===== config.mk =====
export PLATFORM = ihp-sg13g2
export DESIGN_NAME = fx2_out_cmd_reader
export DESIGN_NICKNAME = d
export VERILOG_FILES = /design/src/rtl/fx2_out_cmd_reader.sv
export SDC_FILE = /design/constraint.sdc
export NUM_CORES = 1
export LEC_CHECK = 0
export ABC_AREA = 1
export BUFFER_PORTS_ARGS = -buffer_cell sg13g2_buf_4
export CORE_ASPECT_RATIO = 0.8
export CORE_UTILIZATION = 55
export CTS_BUF_LIST = sg13g2_buf_8
export DETAILED_ROUTE_END_ITERATION = 7
export PLACE_DENSITY = 0.82
export SYNTH_ARGS = -nofsm -noshare
export SYNTH_HDL_FRONTEND = slang
export SYNTH_SLANG_ARGS = --single-unit

===== constraint.sdc =====
create_clock -name FX2_IFCLK -period 1 [get_ports FX2_IFCLK]
set_input_delay 0.2 -clock FX2_IFCLK [delete_from_list [all_inputs] [get_ports FX2_IFCLK]]
set_output_delay 0.2 -clock FX2_IFCLK [all_outputs]
set_load 0.01 [all_outputs]

===== src/rtl/fx2_out_cmd_reader.sv =====
// fx2_out_cmd_reader: FX2 EP8 slave-FIFO reader that parses 2-byte register-write commands.
module fx2_out_cmd_reader #(
  parameter int          GAP_CYCLES      = 2,
  parameter logic [63:0] REG_RESET_VALUE = 64'h0000_0000_0000_0001
) (
  input  logic        FX2_IFCLK,
  input  logic        MAX2_nRESET,
  input  logic        MAX2_FIFO_DIR,
  input  logic        READ_ENABLE,
  input  logic        FX2_FLAGC,
  input  logic [7:0]  FX2_FD,
  output logic        FX2_SLOE,
  output logic        FX2_SLRD,
  output logic [1:0]  FX2_FIFOADDR,
  output logic        BUS_ACTIVE,
  output logic [63:0] REG_Q,
  output logic        REG_WR_STB,
  output logic [2:0]  REG_WR_ADDR,
  output logic [7:0]  REG_WR_DATA,
  input  logic [2:0]  REG_RD_ADDR,
  output logic [7:0]  REG_RD_DATA,
  output logic [7:0]  ERR_COUNT
);
  typedef enum logic [1:0] {IDLE, SETUP, SAMPLE, GAP} state_t;
  state_t state, state_nx;
  logic       go, sloe_nx, slrd_nx, byte_vld, in_data;
  logic [2:0] gap_cnt, addr_q;
  logic [7:0] byte_q;
  assign go           = MAX2_FIFO_DIR & READ_ENABLE;
  assign BUS_ACTIVE   = state != IDLE;
  assign FX2_FIFOADDR = 2'b11;
  assign REG_RD_DATA  = REG_Q[8*REG_RD_ADDR +: 8];
  // Strobes are registered from the next state so the pins match the state exactly.
  always_ff @(posedge FX2_IFCLK or negedge MAX2_nRESET)
    if (!MAX2_nRESET) begin
      state    <= IDLE;
      gap_cnt  <= '0;
      FX2_SLOE <= 1'b1;
      FX2_SLRD <= 1'b1;
    end else begin
      state    <= state_nx;
      FX2_SLOE <= sloe_nx;
      FX2_SLRD <= slrd_nx;
      gap_cnt  <= state == SAMPLE ? 3'(GAP_CYCLES - 1) : gap_cnt != 0 ? gap_cnt - 3'd1 : 3'd0;
    end
  always_comb
    state_nx = state == IDLE   ? (go && FX2_FLAGC ? SETUP : IDLE) :
               state == SETUP  ? (go ? SAMPLE : IDLE) :
               state == SAMPLE ? GAP :
               gap_cnt != 0    ? GAP :
               go && FX2_FLAGC ? SAMPLE : IDLE;
  always_comb begin
    sloe_nx = state_nx == IDLE;
    slrd_nx = state_nx != SAMPLE;
  end
  always_ff @(posedge FX2_IFCLK or negedge MAX2_nRESET)
    if (!MAX2_nRESET) begin
      byte_vld <= 1'b0;
      byte_q   <= '0;
    end else begin
      byte_vld <= state == SAMPLE;
      if (state == SAMPLE) byte_q <= FX2_FD;
    end
  // A byte already consumed from the FIFO is parsed even if the direction flips that cycle.
  always_ff @(posedge FX2_IFCLK or negedge MAX2_nRESET)
    if (!MAX2_nRESET) begin
      in_data     <= 1'b0;
      addr_q      <= '0;
      REG_Q       <= REG_RESET_VALUE;
      REG_WR_STB  <= 1'b0;
      REG_WR_ADDR <= '0;
      REG_WR_DATA <= '0;
      ERR_COUNT   <= '0;
    end else begin
      REG_WR_STB <= byte_vld & in_data;
      if (byte_vld) begin
        if (in_data) begin
          REG_Q[8*addr_q +: 8] <= byte_q;
          REG_WR_ADDR          <= addr_q;
          REG_WR_DATA          <= byte_q;
          in_data              <= 1'b0;
        end else if (byte_q[7:3] == 5'b10000) begin
          addr_q  <= byte_q[2:0];
          in_data <= 1'b1;
        end else if (ERR_COUNT != 8'hFF) ERR_COUNT <= ERR_COUNT + 8'd1;
      end else if (!MAX2_FIFO_DIR) in_data <= 1'b0;
    end
endmodule


Word level (Yosys, flattened, before mapping)
Index checks and enable logic that the tools add are counted.

Bits in registers: 104. Input port bits: 16. Output and inout port bits: 97. Word-level logic and storage cells: 51.

Add/sub/neg operators: 3. Equal/unequal tests: 6. Shift-type cells: 3. Muxes and demuxes: 14. Bitwise operators: 4. Reductions and logical operators: 8.

Operators by type and width (count): $bwmux W64 (1); $shift A8 B34 Y64 const A (1); $shiftx A64 B7 Y8 (1); $shiftx A8 B34 Y64 (1); $neg A6 Y34 (1); $mux W2 (6); $add A8 B1 Y8 const B (1); $ne A8 B8 Y1 const B (1); $mux W3 (2); $eq A5 B5 Y1 const B (1); $mux W1 (5); $logic_not A2 Y1 (2); $reduce_and A4 Y1 (1); $reduce_and A3 Y1 (1); $reduce_bool A3 Y1 (1); $sub A3 B1 Y3 const B (1); $and A1 B1 Y1 (2); $eq A2 B1 Y1 const B (1); $eq A2 B2 Y1 const B (1); $ne A2 B1 Y1 const B (1); $ne A2 B2 Y1 const B (1); $not A1 Y1 (2); $reduce_and A2 Y1 (1); $reduce_bool A2 Y1 (1); $logic_and A1 B1 Y1 (1).

Longest topological paths before layout
Gate-level depths: netlist (run 1).

Word-level depth: 8. Mapped depth: 10. Mapped depth without buffers: 9.

Worst setup path after synthesis (run 1)
OpenSTA, ideal clock, no wires.

Path type: reg-to-reg. Start point: register ERR_COUNT[0]. End point: register ERR_COUNT[0]. Setup time: 118 ps. Arrival time: 828 ps. Required time: 882 ps. Path slack: 55 ps. Stages on the path, launching flop included: 8. Buffers on the path: 1. Period minus slack after synthesis: 945 ps. Cell sequence: dfrbpq_1 nand3_1 nor3_2 nand4_1 buf_4 nand2_2 nand2_1 nand2_1.

Longest elaborated chain between the ends: 2. Elaborated cells on any way between the ends: 3. Those cells by class: add/sub: 1; eq/ne: 1; reduce/logical: 1.

RTL lines: start, declared (line 22) `output logic [7:0] ERR_COUNT`; start signal, assigned (line 85) `end else if (ERR_COUNT != 8'hFF) ERR_COUNT <= ERR_COUNT + 8'd1;`; parallel branches: the longest is 2 deep, another holds $add A8 B1 Y8.

Parallel ways; which one is timed is not known. A chain may end at the register's enable or synchronous reset.

Worst setup path in the final report (run 1)
Start point: register REG_Q[29]. End point: output port REG_RD_DATA[5].

Longest elaborated chain between the ends: 1.

RTL lines: start, declared (line 16) `output logic [63:0] REG_Q,`; start signal, assigned by index (line 78) `REG_Q[8*addr_q +: 8] <= byte_q;`; $shiftx A64 B7 Y8 (line 32) `assign REG_RD_DATA = REG_Q[8*REG_RD_ADDR +: 8];`; end, declared (line 21) `output logic [7:0] REG_RD_DATA,`.

No other way between the ends.

==> results of run 1 <==
cells in the final DEF (no fill, tap or decap), types with 9 or more instances in the layout:
cell        n
nand2_1    83
nand2_2    14
buf_2      18
nand3_1    13
dfrbpq_1   73
inv_2      13
buf_4     117
nand2b_1   25
buf_8      30
dfrbpq_2   31
mux2_1      9
buf_1      84
inv_1      55
nor2_1     25
o21ai_1    93
a22oi_1    16
a21oi_1    33
worst max-delay path, delay by kind of cell, from the launching register on:
kind	cells	cell delay, ns
compound gates	3	0.37
flops	1	0.19
buf+inv	2	0.17
state kept, by name, summed over array words and instances, names as in the netlist:
register,cells
state,2
REG_Q,64
addr_q,3
byte_vld,1
FX2_SLOE,1
FX2_SLRD,1
REG_WR_STB,1
gap_cnt,3
REG_WR_DATA,8
byte_q,8
ERR_COUNT,8
REG_WR_ADDR,3
in_data,1
kinds of logic (layout without fill, tap and decap cells):
| logic type | Yosys count | after routing | synth area share [%] |
|---|---|---|---|
| compound gates | 146 | 146 | 15.4 |
| xor+xnor | 4 | 4 | 0.659 |
| buf+inv | 100 | 326 | 8.18 |
| flops | 104 | 104 | 57.8 |
| mux | 9 | 9 | 1.85 |
| other cells | 1 | 2 | 0.0824 |
| simple gates | 176 | 176 | 16.0 |
cells in the mapped netlist:
cell type and n:
dfrbpq_1 104, nor3_2 1, a21o_1 1, buf_1 10, buf_8 2, nor3_1 3, a21oi_1 36, inv_2 6
tiehi 1, inv_1 62, mux2_1 9, buf_2 13, nand2b_1 25, a22oi_1 16, nand2_1 94, xor2_1 1
nand4_1 3, nand2_2 3, o21ai_1 93, xnor2_1 3, nor2b_1 2, nor2_2 6, buf_4 7, nor2_1 26
nand3_1 13
how the worst max path moves through the flow:
stage / endpoint / slack, ns / cells after the start / from
2_1_floorplan: ERR_COUNT[0] / 0.05 / 7 / ERR_COUNT[0]
3_3_place_gp: REG_RD_DATA[3] / -0.12 / 8 / REG_RD_ADDR[2]
3_5_place_dp: REG_RD_DATA[4] / -0.20 / 8 / REG_RD_ADDR[2]
4_1_cts: REG_RD_DATA[5] / -0.17 / 5 / REG_Q[29]
5_1_grt: REG_RD_DATA[5] / -0.21 / 5 / REG_Q[29]
6_report: REG_RD_DATA[5] / -0.17 / 5 / REG_Q[29]
final cells by class:
type | instances | share of cell area [%]
inverter | 68 | 3.78
multi-input combinational | 335 | 25.6
tie | 2 | 0.122
sequential | 104 | 43.1
clock inverter | 8 | 0.365
clock buffer | 17 | 3.36
timing repair buffer | 233 | 23.6
routing by layer:
metal | routed length [um] | share of wire (%) | track usage, %
Metal5 | 35 | 0.16 | 0
Metal3 | 9150 | 42 | 16.4
Metal2 | 10800 | 49 | 27.7
Metal4 | 1870 | 8.6 | 0.664
repair_timing:
action,CTS,global route
pin swaps,23,35
endpoints found under the setup margin,28,67
setup buffers,13,26
gates resized for setup,27,66
through the flow:
| stage | std cells | power (mW) | setup TNS (ns) | cell area [um2] |
|---|---|---|---|---|
| global route | 767 | 12.3 | -2.73 | 11900 |
| global placement | 703 | 9.28 | -0.882 | 10900 |
| detailed placement | 703 | 9.37 | -1.53 | 10900 |
| CTS | 741 | 11.6 | -1.11 | 11500 |
| finish | 767 | 11.8 | -1.01 | 11900 |
| floorplan | 541 | 8.09 | 0 | 8820 |
power by group:
part / switching (mW) / internal (mW)
Sequential: 0.352 / 6.66
Clock: 0.992 / 1.26
Combinational: 1.49 / 1.05
Total: 2.84 / 8.97
==> impl_metrics.tcl, run 1 <==
set metrics [dict create \
    synth.avg_cell_area_um2 16.3 \
    critPathCaptureType "output port" \
    cts_buffers 17 \
    power.ir.vdd_worst_uv 18100 \
    cp_slowest_cell "dfrbpq_2" \
    p_leak_nw 325 \
    multiInputGateArea_um2 3060 \
    synth_cell_types 25 \
    cts_root_buf "buf_8" \
    post-synth-top-area-fraction_pct 57.8 \
    dp_hpwl_mm 16.0 \
    worstHoldPathCells 3 \
    io-pin-count 113 \
    core.rowCount 29 \
    gp_routability_congestion 0.559 \
    grtUsageTotal_pct 10.8 \
    final_period_util_pct 117 \
    final.fill_count 632 \
    cts_sinks 104 \
    area_growth_pct 35.6 \
    first_global_vias 4441 \
    slew_headroom_pct 89.1 \
    floorplan.initialDensity_pct 56.9 \
    syn_area_um2 8810 \
    violations "fanout limit, setup timing" \
    p_per_area_nw_per_um2 988 \
    htree_levels 4 \
    grt_first_pass_wirelength_mm 31.9 \
    period_needed_ns 1.17 \
    hold_path_startpoint "FX2_FD[5]" \
    ys_top_cells_by_area "dfrbpq_1 (58%), o21ai_1 (9.6%), nand2_1 (7.7%)" \
    overall_routed_net_length_mm 21.8 \
    synth-seq-cells 104 \
    first_iter_violations 340 \
    path_max_fanout 2 \
    route.detailed.wl_per_inst_um 28.4 \
    hold_path_end "byte_q[5]" \
    numPortBuffers 110 \
    yosys.area.top_type "dfrbpq_1" \
    clk_latency_worst_skew_pair_ns 0.23 \
    cts_buffer_depth 2 \
    synthesis.instances 540 \
    max-cap-violations 0 \
    timing.final.ws_setup_ns -0.168 \
    num_antenna_cells 0 \
    rrSetupSlack_ns -0.03 \
    finalHoldViolations 0 \
    cts.hold.buffers_added 0 \
    worstSetupStartpointType "flop" \
    num_tap_cells 0 \
    fanout_violations 1 \
    timing.rr.start "ERR_COUNT[3]" \
    die-height_um 148 \
    hold-worst-slack_ns 0.136 \
    largest_net_degree_at_the_start_of_global_routing 17 \
    setup-violations-final 16 \
    fmax_ghz 0.856 \
    timing_worst_slew_pin_value_ns 0.274 \
    finClkSkew_ns 0.00470 \
    grt_overflow 0 \
    die-area_um2 26200 \
    layout.core_utilization_pct 77.2 \
    drc 0 \
    ff2ff_path_depth 7 \
    cts_tree "done" \
    initial_antenna_violation_count 0 \
    path_class "flop to output port" \
    r2r-end "ERR_COUNT[3]" \
    rsz0062_at_grt "yes" \
    placement.setup.worst_slack_ns -0.196 \
    drtPass1Iterations 4 \
    fp.dieW_um 176 \
    cp_cell_sequence "inv_2 > o21ai_1 > a22oi_1 > a22oi_1 > buf_4" \
    post_drt_via_cell_ratio 6.19 \
    ys_warn_count 1 \
    placeableCoreArea_um2 15500 \
    clk_pin_slew_ns 0.03 \
    run_status "finished with violations" \
    synth_seq_area_share_pct 57.8 \
    post_route_cells_drive_above_1_share_pct 32.1 \
    timing.critical_path.mode_cell "a22oi_1" \
    worst_hold_path_type "input pin to flop" \
    finalMaxSlewViolations 0 \
    cp.arrival_ns 0.97 \
    drtAntennaViolNets 0 \
    register_area_um2 5150 \
    slowest_delay_ns 0.19 \
    design.final.nets 777 \
    vias 4751 \
    worstPathRequired_ns 0.80 \
]
Power figures use the tool's default switching activity.
==> run 2, diff against run 1 <==
Settings changed: REMOVE_ABC_BUFFERS from default to 1.
==> run 2 against run 1 <==
The flow still finishes with violations (fanout limit, setup timing). First-iteration DRC count is 26% higher. Setup slack gained 0.013 ns. Clock power barely moved. Hold slack worse by 0.0021 ns. Maximum frequency grew 1.1%. Largest power group unchanged.
==> impl_metrics.tcl, run 2 (synthesized netlist as in run 1, its figures left out) <==
set metrics [dict create \
    worstPathRequired_ns 0.80 \
    cp_cell_sequence "inv_1 > a21oi_1 > o21ai_1 > a22oi_1 > buf_4" \
    layout_commonest_cell "buf_4" \
    vias 4750 \
    num_tap_cells 0 \
    max-cap-violations 0 \
    worst_hold_path_type "input pin to flop" \
    fmax_ghz 0.866 \
    period_needed_ns 1.16 \
    totalPowerFinal_mw 11.7 \
    io-pin-count 113 \
    critPathCaptureType "output port" \
    floorplan.initialDensity_pct 56.9 \
    route.detailed.wl_per_inst_um 27.7 \
    timing_worst_slew_pin_value_ns 0.219 \
    drc 0 \
    path_class "flop to output port" \
    cts_root_buf "buf_8" \
    cts.hold.buffers_added 0 \
    largest_net_degree_at_the_start_of_global_routing 17 \
    first_global_vias 4626 \
    final.fill_count 607 \
    clk_latency_worst_skew_pair_ns 0.23 \
    die-area_um2 26200 \
    run_status "finished with violations" \
    cp.arrival_ns 0.96 \
    finalInstanceArea_um2 12000 \
    finalMaxSlewViolations 0 \
    dp_hpwl_mm 16.3 \
    htree_levels 4 \
    grtUsageTotal_pct 10.9 \
    numPortBuffers 110 \
    cts_buffers 17 \
    clk_pin_slew_ns 0.03 \
    num_antenna_cells 0 \
    rsz0062_at_grt "yes" \
    postPlaceCellArea_um2 11000 \
    slowest_delay_ns 0.20 \
    ff2ff_path_depth 7 \
    slew_headroom_pct 91.3 \
    p_per_area_nw_per_um2 975 \
    cts_buffer_depth 2 \
    path_max_fanout 2 \
    power.ir.vdd_worst_uv 15000 \
    area_growth_pct 36.8 \
    hold-worst-slack_ns 0.134 \
    grt_overflow 0 \
    post_drt_via_cell_ratio 6.12 \
    initial_antenna_violation_count 0 \
    fanout_violations 1 \
    first_iter_violations 428 \
    post_route_cells_drive_above_1_share_pct 34.1 \
    layout.core_utilization_pct 77.9 \
    setup-violations-final 13 \
    most_frequent_cells_in_the_layout "buf_4 (121), o21ai_1 (93), nand2_1 (84), buf_1 (82), dfrbpq_1 (72)" \
    placement.setup.worst_slack_ns -0.161 \
    register_with_the_most_flip_flops "REG_Q" \
    worstHoldPathCells 3 \
    drtAntennaViolNets 0 \
    core.rowCount 29 \
    largest_register_ff_count 64 \
    grt_first_pass_wirelength_mm 32.3 \
    fp.dieW_um 176 \
    worstSetupStartpointType "flop" \
    design.final.nets 786 \
    violations "fanout limit, setup timing" \
    timing.final.ws_setup_ns -0.155 \
    p_leak_nw 322 \
    overall_routed_net_length_mm 21.5 \
    cts_sinks 104 \
    finalHoldViolations 0 \
    cp_slowest_cell "dfrbpq_1" \
    gp_routability_congestion 0.506 \
    drtPass1Iterations 4 \
    die-height_um 148 \
    cts_tree "done" \
    placeableCoreArea_um2 15500 \
    final_period_util_pct 116 \
    finClkSkew_ns 0.00883 \
]
[run 2: cell types whose count changed in the layout (fill, tap and decap cells not counted), moves of 3 or more]
cell	delta
a21oi_2	+4
buf_2	+5
buf_4	+4
inv_4	-3
a21oi_1	-4
buf_8	+3
inv_2	+10
inv_1	-5
[run 2: area by class of cell]
type,count,area (um2),share of cell area (%)
Multi-Input combinational cell,335,3070,25.5
Clock inverter,8,43.5,0.361
Tie cell,2,14.5,0.120
Inverter,68,428,3.55
Sequential cell,104,5150,42.8
Timing Repair Buffer,242,2940,24.4
Clock buffer,17,401,3.33
[run 2: path summary, 6_finish.rpt]
kind,startpoint,end,slack [ns]
max,REG_Q[5],REG_RD_DATA[5],-0.16
min,FX2_FD[0],byte_q[0],0.13
max reg2reg,ERR_COUNT[2],ERR_COUNT[1],-0.06
min reg2reg,byte_q[0],REG_Q[0],0.29
max in group asynchronous,MAX2_nRESET,REG_WR_DATA[6],0.45
min in group asynchronous,MAX2_nRESET,REG_Q[23],0.32
[run 2: critical path: cells and delay by family (launching register included)]
family	cells	cell delay [ns]
AO/OA/AOI/OAI	3	0.35
flip-flops	1	0.20
buffers and inverters	2	0.18
[run 2: timing repair]
item                                    4_1_cts  5_1_grt
setup buffers                                21       25
pin swaps                                    26       34
resized for setup                            41       52
endpoints found under the setup margin       11       53
gates cloned                                  0        0
[run 2: stage by stage]
| stage | setup TNS [ns] | instances |
|---|---|---|
| after floorplan | -8.20 | 509 |
| after global placement | -0.833 | 706 |
| after detailed placement | -0.986 | 706 |
| after CTS | -0.893 | 752 |
| after global routing | -2.10 | 776 |
| final | -1.15 | 776 |
[run 2: per-layer routing]
layer	vias to the layer above	GRT usage [%]	share of wire, %	wire length, um
Metal1	2304	-	-	-
Metal4	11	0.227	5.9	1270
Metal3	197	17.1	43	9290
Metal2	2238	27.5	50	10800
Metal5	-	0	0.47	102
[run 2: where the power goes]
part           switching [mW]  internal (mW)  total (mW)
logic                    1.45           1.06        2.51
clock network            1.01           1.26        2.27
registers               0.311           6.65        6.96
total                    2.77           8.97        11.7
==> run 3, diff against run 2 <==
==> constraint.sdc (replaced) <==
create_clock -name FX2_IFCLK -period 1 [get_ports FX2_IFCLK]
set_input_delay 0.2 -clock FX2_IFCLK [delete_from_list [all_inputs] [get_ports FX2_IFCLK]]
set_output_delay 0.2 -clock FX2_IFCLK [all_outputs]
set_load 0.005 [all_outputs]
==> run 3 against run 2 <==
The flow still finishes with violations (fanout limit, setup timing). Cell count fell by 0.90%. Utilization down 0.40 points. First-iteration DRC count down 11%. Total power shrank 0.73%. Non-clock buffer count shrank 7. Die area stayed put. Maximum frequency fell by 1.6%. Clock skew down 0.0061 ns. Critical path type unchanged.
==> impl_metrics.tcl, run 3 (synthesized netlist as in run 1, its figures left out) <==
set metrics [dict create \
    max-cap-violations 0 \
    floorplan.initialDensity_pct 56.9 \
    numPortBuffers 110 \
    timing.rr.start "ERR_COUNT[1]" \
    rrSetupSlack_ns 0 \
    fmax_ghz 0.852 \
    layout_commonest_cell "buf_4" \
    cts_sinks 104 \
    gp_routability_congestion 0.506 \
    setup_total_negative_slack_ns -0.906 \
    path_max_fanout 3 \
    clk_latency_worst_skew_pair_ns 0.23 \
    rsz0062_at_grt "yes" \
    worst_hold_path_type "input pin to flop" \
    post_drt_via_cell_ratio 6.06 \
    final_period_util_pct 117 \
    htree_levels 4 \
    path_class "flop to output port" \
    hold-worst-slack_ns 0.139 \
    die-area_um2 26200 \
    route.detailed.wl_per_inst_um 28.0 \
    first_iter_violations 381 \
    finalHoldViolations 0 \
    timing.critical_path.from "REG_Q[59]" \
    clk_pin_slew_ns 0.03 \
    num_antenna_cells 0 \
    worstPathRequired_ns 0.80 \
    drc 0 \
    r2r-end "ERR_COUNT[6]" \
    design.final.nets 779 \
    p_leak_nw 325 \
    run_status "finished with violations" \
    p_per_area_nw_per_um2 973 \
    drtAntennaViolNets 0 \
    io-pin-count 113 \
    finalMaxSlewViolations 0 \
    overall_routed_net_length_mm 21.5 \
    num_tap_cells 0 \
    timing.final.ws_setup_ns -0.174 \
    setup-violations-final 8 \
    hold_path_startpoint "FX2_FD[5]" \
    largest_net_degree_at_the_start_of_global_routing 17 \
    finClkSkew_ns 0.00271 \
    grt_overflow 0 \
    core.rowCount 29 \
    violations "fanout limit, setup timing" \
    register_with_the_most_flip_flops "REG_Q" \
    drtPass1Iterations 5 \
    worstSetupStartpointType "flop" \
    vias 4661 \
    placeableCoreArea_um2 15500 \
    period_needed_ns 1.17 \
    die-height_um 148 \
    crit_end "REG_RD_DATA[3]" \
    slew_headroom_pct 92.0 \
    fanout_violations 1 \
    cts_tree "done" \
    placement.setup.worst_slack_ns -0.184 \
    timing_worst_slew_pin_value_ns 0.200 \
    post_route_cells_drive_above_1_share_pct 33.8 \
    area_growth_pct 36.1 \
    fp.dieW_um 176 \
    cts_root_buf "buf_8" \
    power.ir.vdd_worst_uv 25300 \
    grtUsageTotal_pct 10.6 \
    largest_register_ff_count 64 \
    dp_hpwl_mm 16.1 \
    grt_first_pass_wirelength_mm 31.4 \
    cts_buffer_depth 2 \
    ff2ff_path_depth 8 \
    first_global_vias 4498 \
    cts_buffers 17 \
    most_frequent_cells_in_the_layout "buf_4 (121), o21ai_1 (93), nand2_1 (87), buf_1 (75), dfrbpq_1 (73)" \
    critPathCaptureType "output port" \
    initial_antenna_violation_count 0 \
    cp.arrival_ns 0.97 \
]
-- run 3: cell count changes in the layout (fill, tap and decap cells not counted), moves of 2 or more --
cell / before / now
nand2_2: 13 / 10
inv_2: 23 / 20
a21oi_2: 7 / 10
nand2_1: 84 / 87
buf_1: 82 / 75
nor2_2: 8 / 6
a21oi_1: 29 / 26
inv_1: 50 / 52
nor2_1: 24 / 26
-- run 3: worst min path at each step --
| stage | to | cells after the start |
|---|---|---|
| 6_report | byte_q[5] | 3 |
| 5_1_grt | byte_q[5] | 3 |
| 4_1_cts | byte_q[0] | 3 |
| 3_5_place_dp | REG_Q[0] | 1 |
| 3_3_place_gp | REG_Q[0] | 1 |
| 2_1_floorplan | REG_Q[0] | 1 |
-- run 3: worst max-delay path, cell delays in order (launching register included) --
cell      delay (ns)
dfrbpq_2        0.20
nand2_1         0.09
o21ai_1         0.08
a22oi_1         0.13
a22oi_1         0.12
buf_4           0.12
-- run 3: area by class of cell --
cell class / count / area (um2)
clock inverter: 8 / 43.5
timing repair buffer: 235 / 2870
tie: 2 / 14.5
sequential: 104 / 5150
inverter: 68 / 435
multi-input combinational: 335 / 3070
fill: 618 / 3480
clock buffer: 17 / 401
-- run 3: per-layer routing --
| layer | wire, um | GRT usage [%] | vias to the layer above |
|---|---|---|---|
| Metal3 | 9140 | 16.7 | 203 |
| Metal2 | 11100 | 26.5 | 2171 |
| Metal1 | - | - | 2285 |
| Metal4 | 1210 | 0.315 | 2 |
| Metal5 | 18 | 0 | - |
-- run 3: repair_timing --
item                                    4_1_cts  5_1_grt
pin swaps                                    22       37
hold endpoints to repair                      0        0
setup buffers                                10       28
resized for setup                            23       64
endpoints found under the setup margin       13       50
hold buffers                                  0        0
-- run 3: power by group --
group,switching [mW],internal (mW)
Clock,1.01,1.26
Combinational,1.36,1.06
Sequential,0.313,6.65
-- run 3: stage by stage --
| step | utilization [%] | power (mW) | area, um2 | std cells |
|---|---|---|---|---|
| floorplan | - | 7.91 | 8480 | 509 |
| global route | 77.5 | 12.1 | 12000 | 769 |
| CTS | 74.7 | 11.5 | 11600 | 741 |
| detailed placement | 70.9 | 9.25 | 11000 | 706 |
| finish | 77.5 | 11.7 | 12000 | 769 |
| global placement | 70.9 | 9.16 | 11000 | 706 |
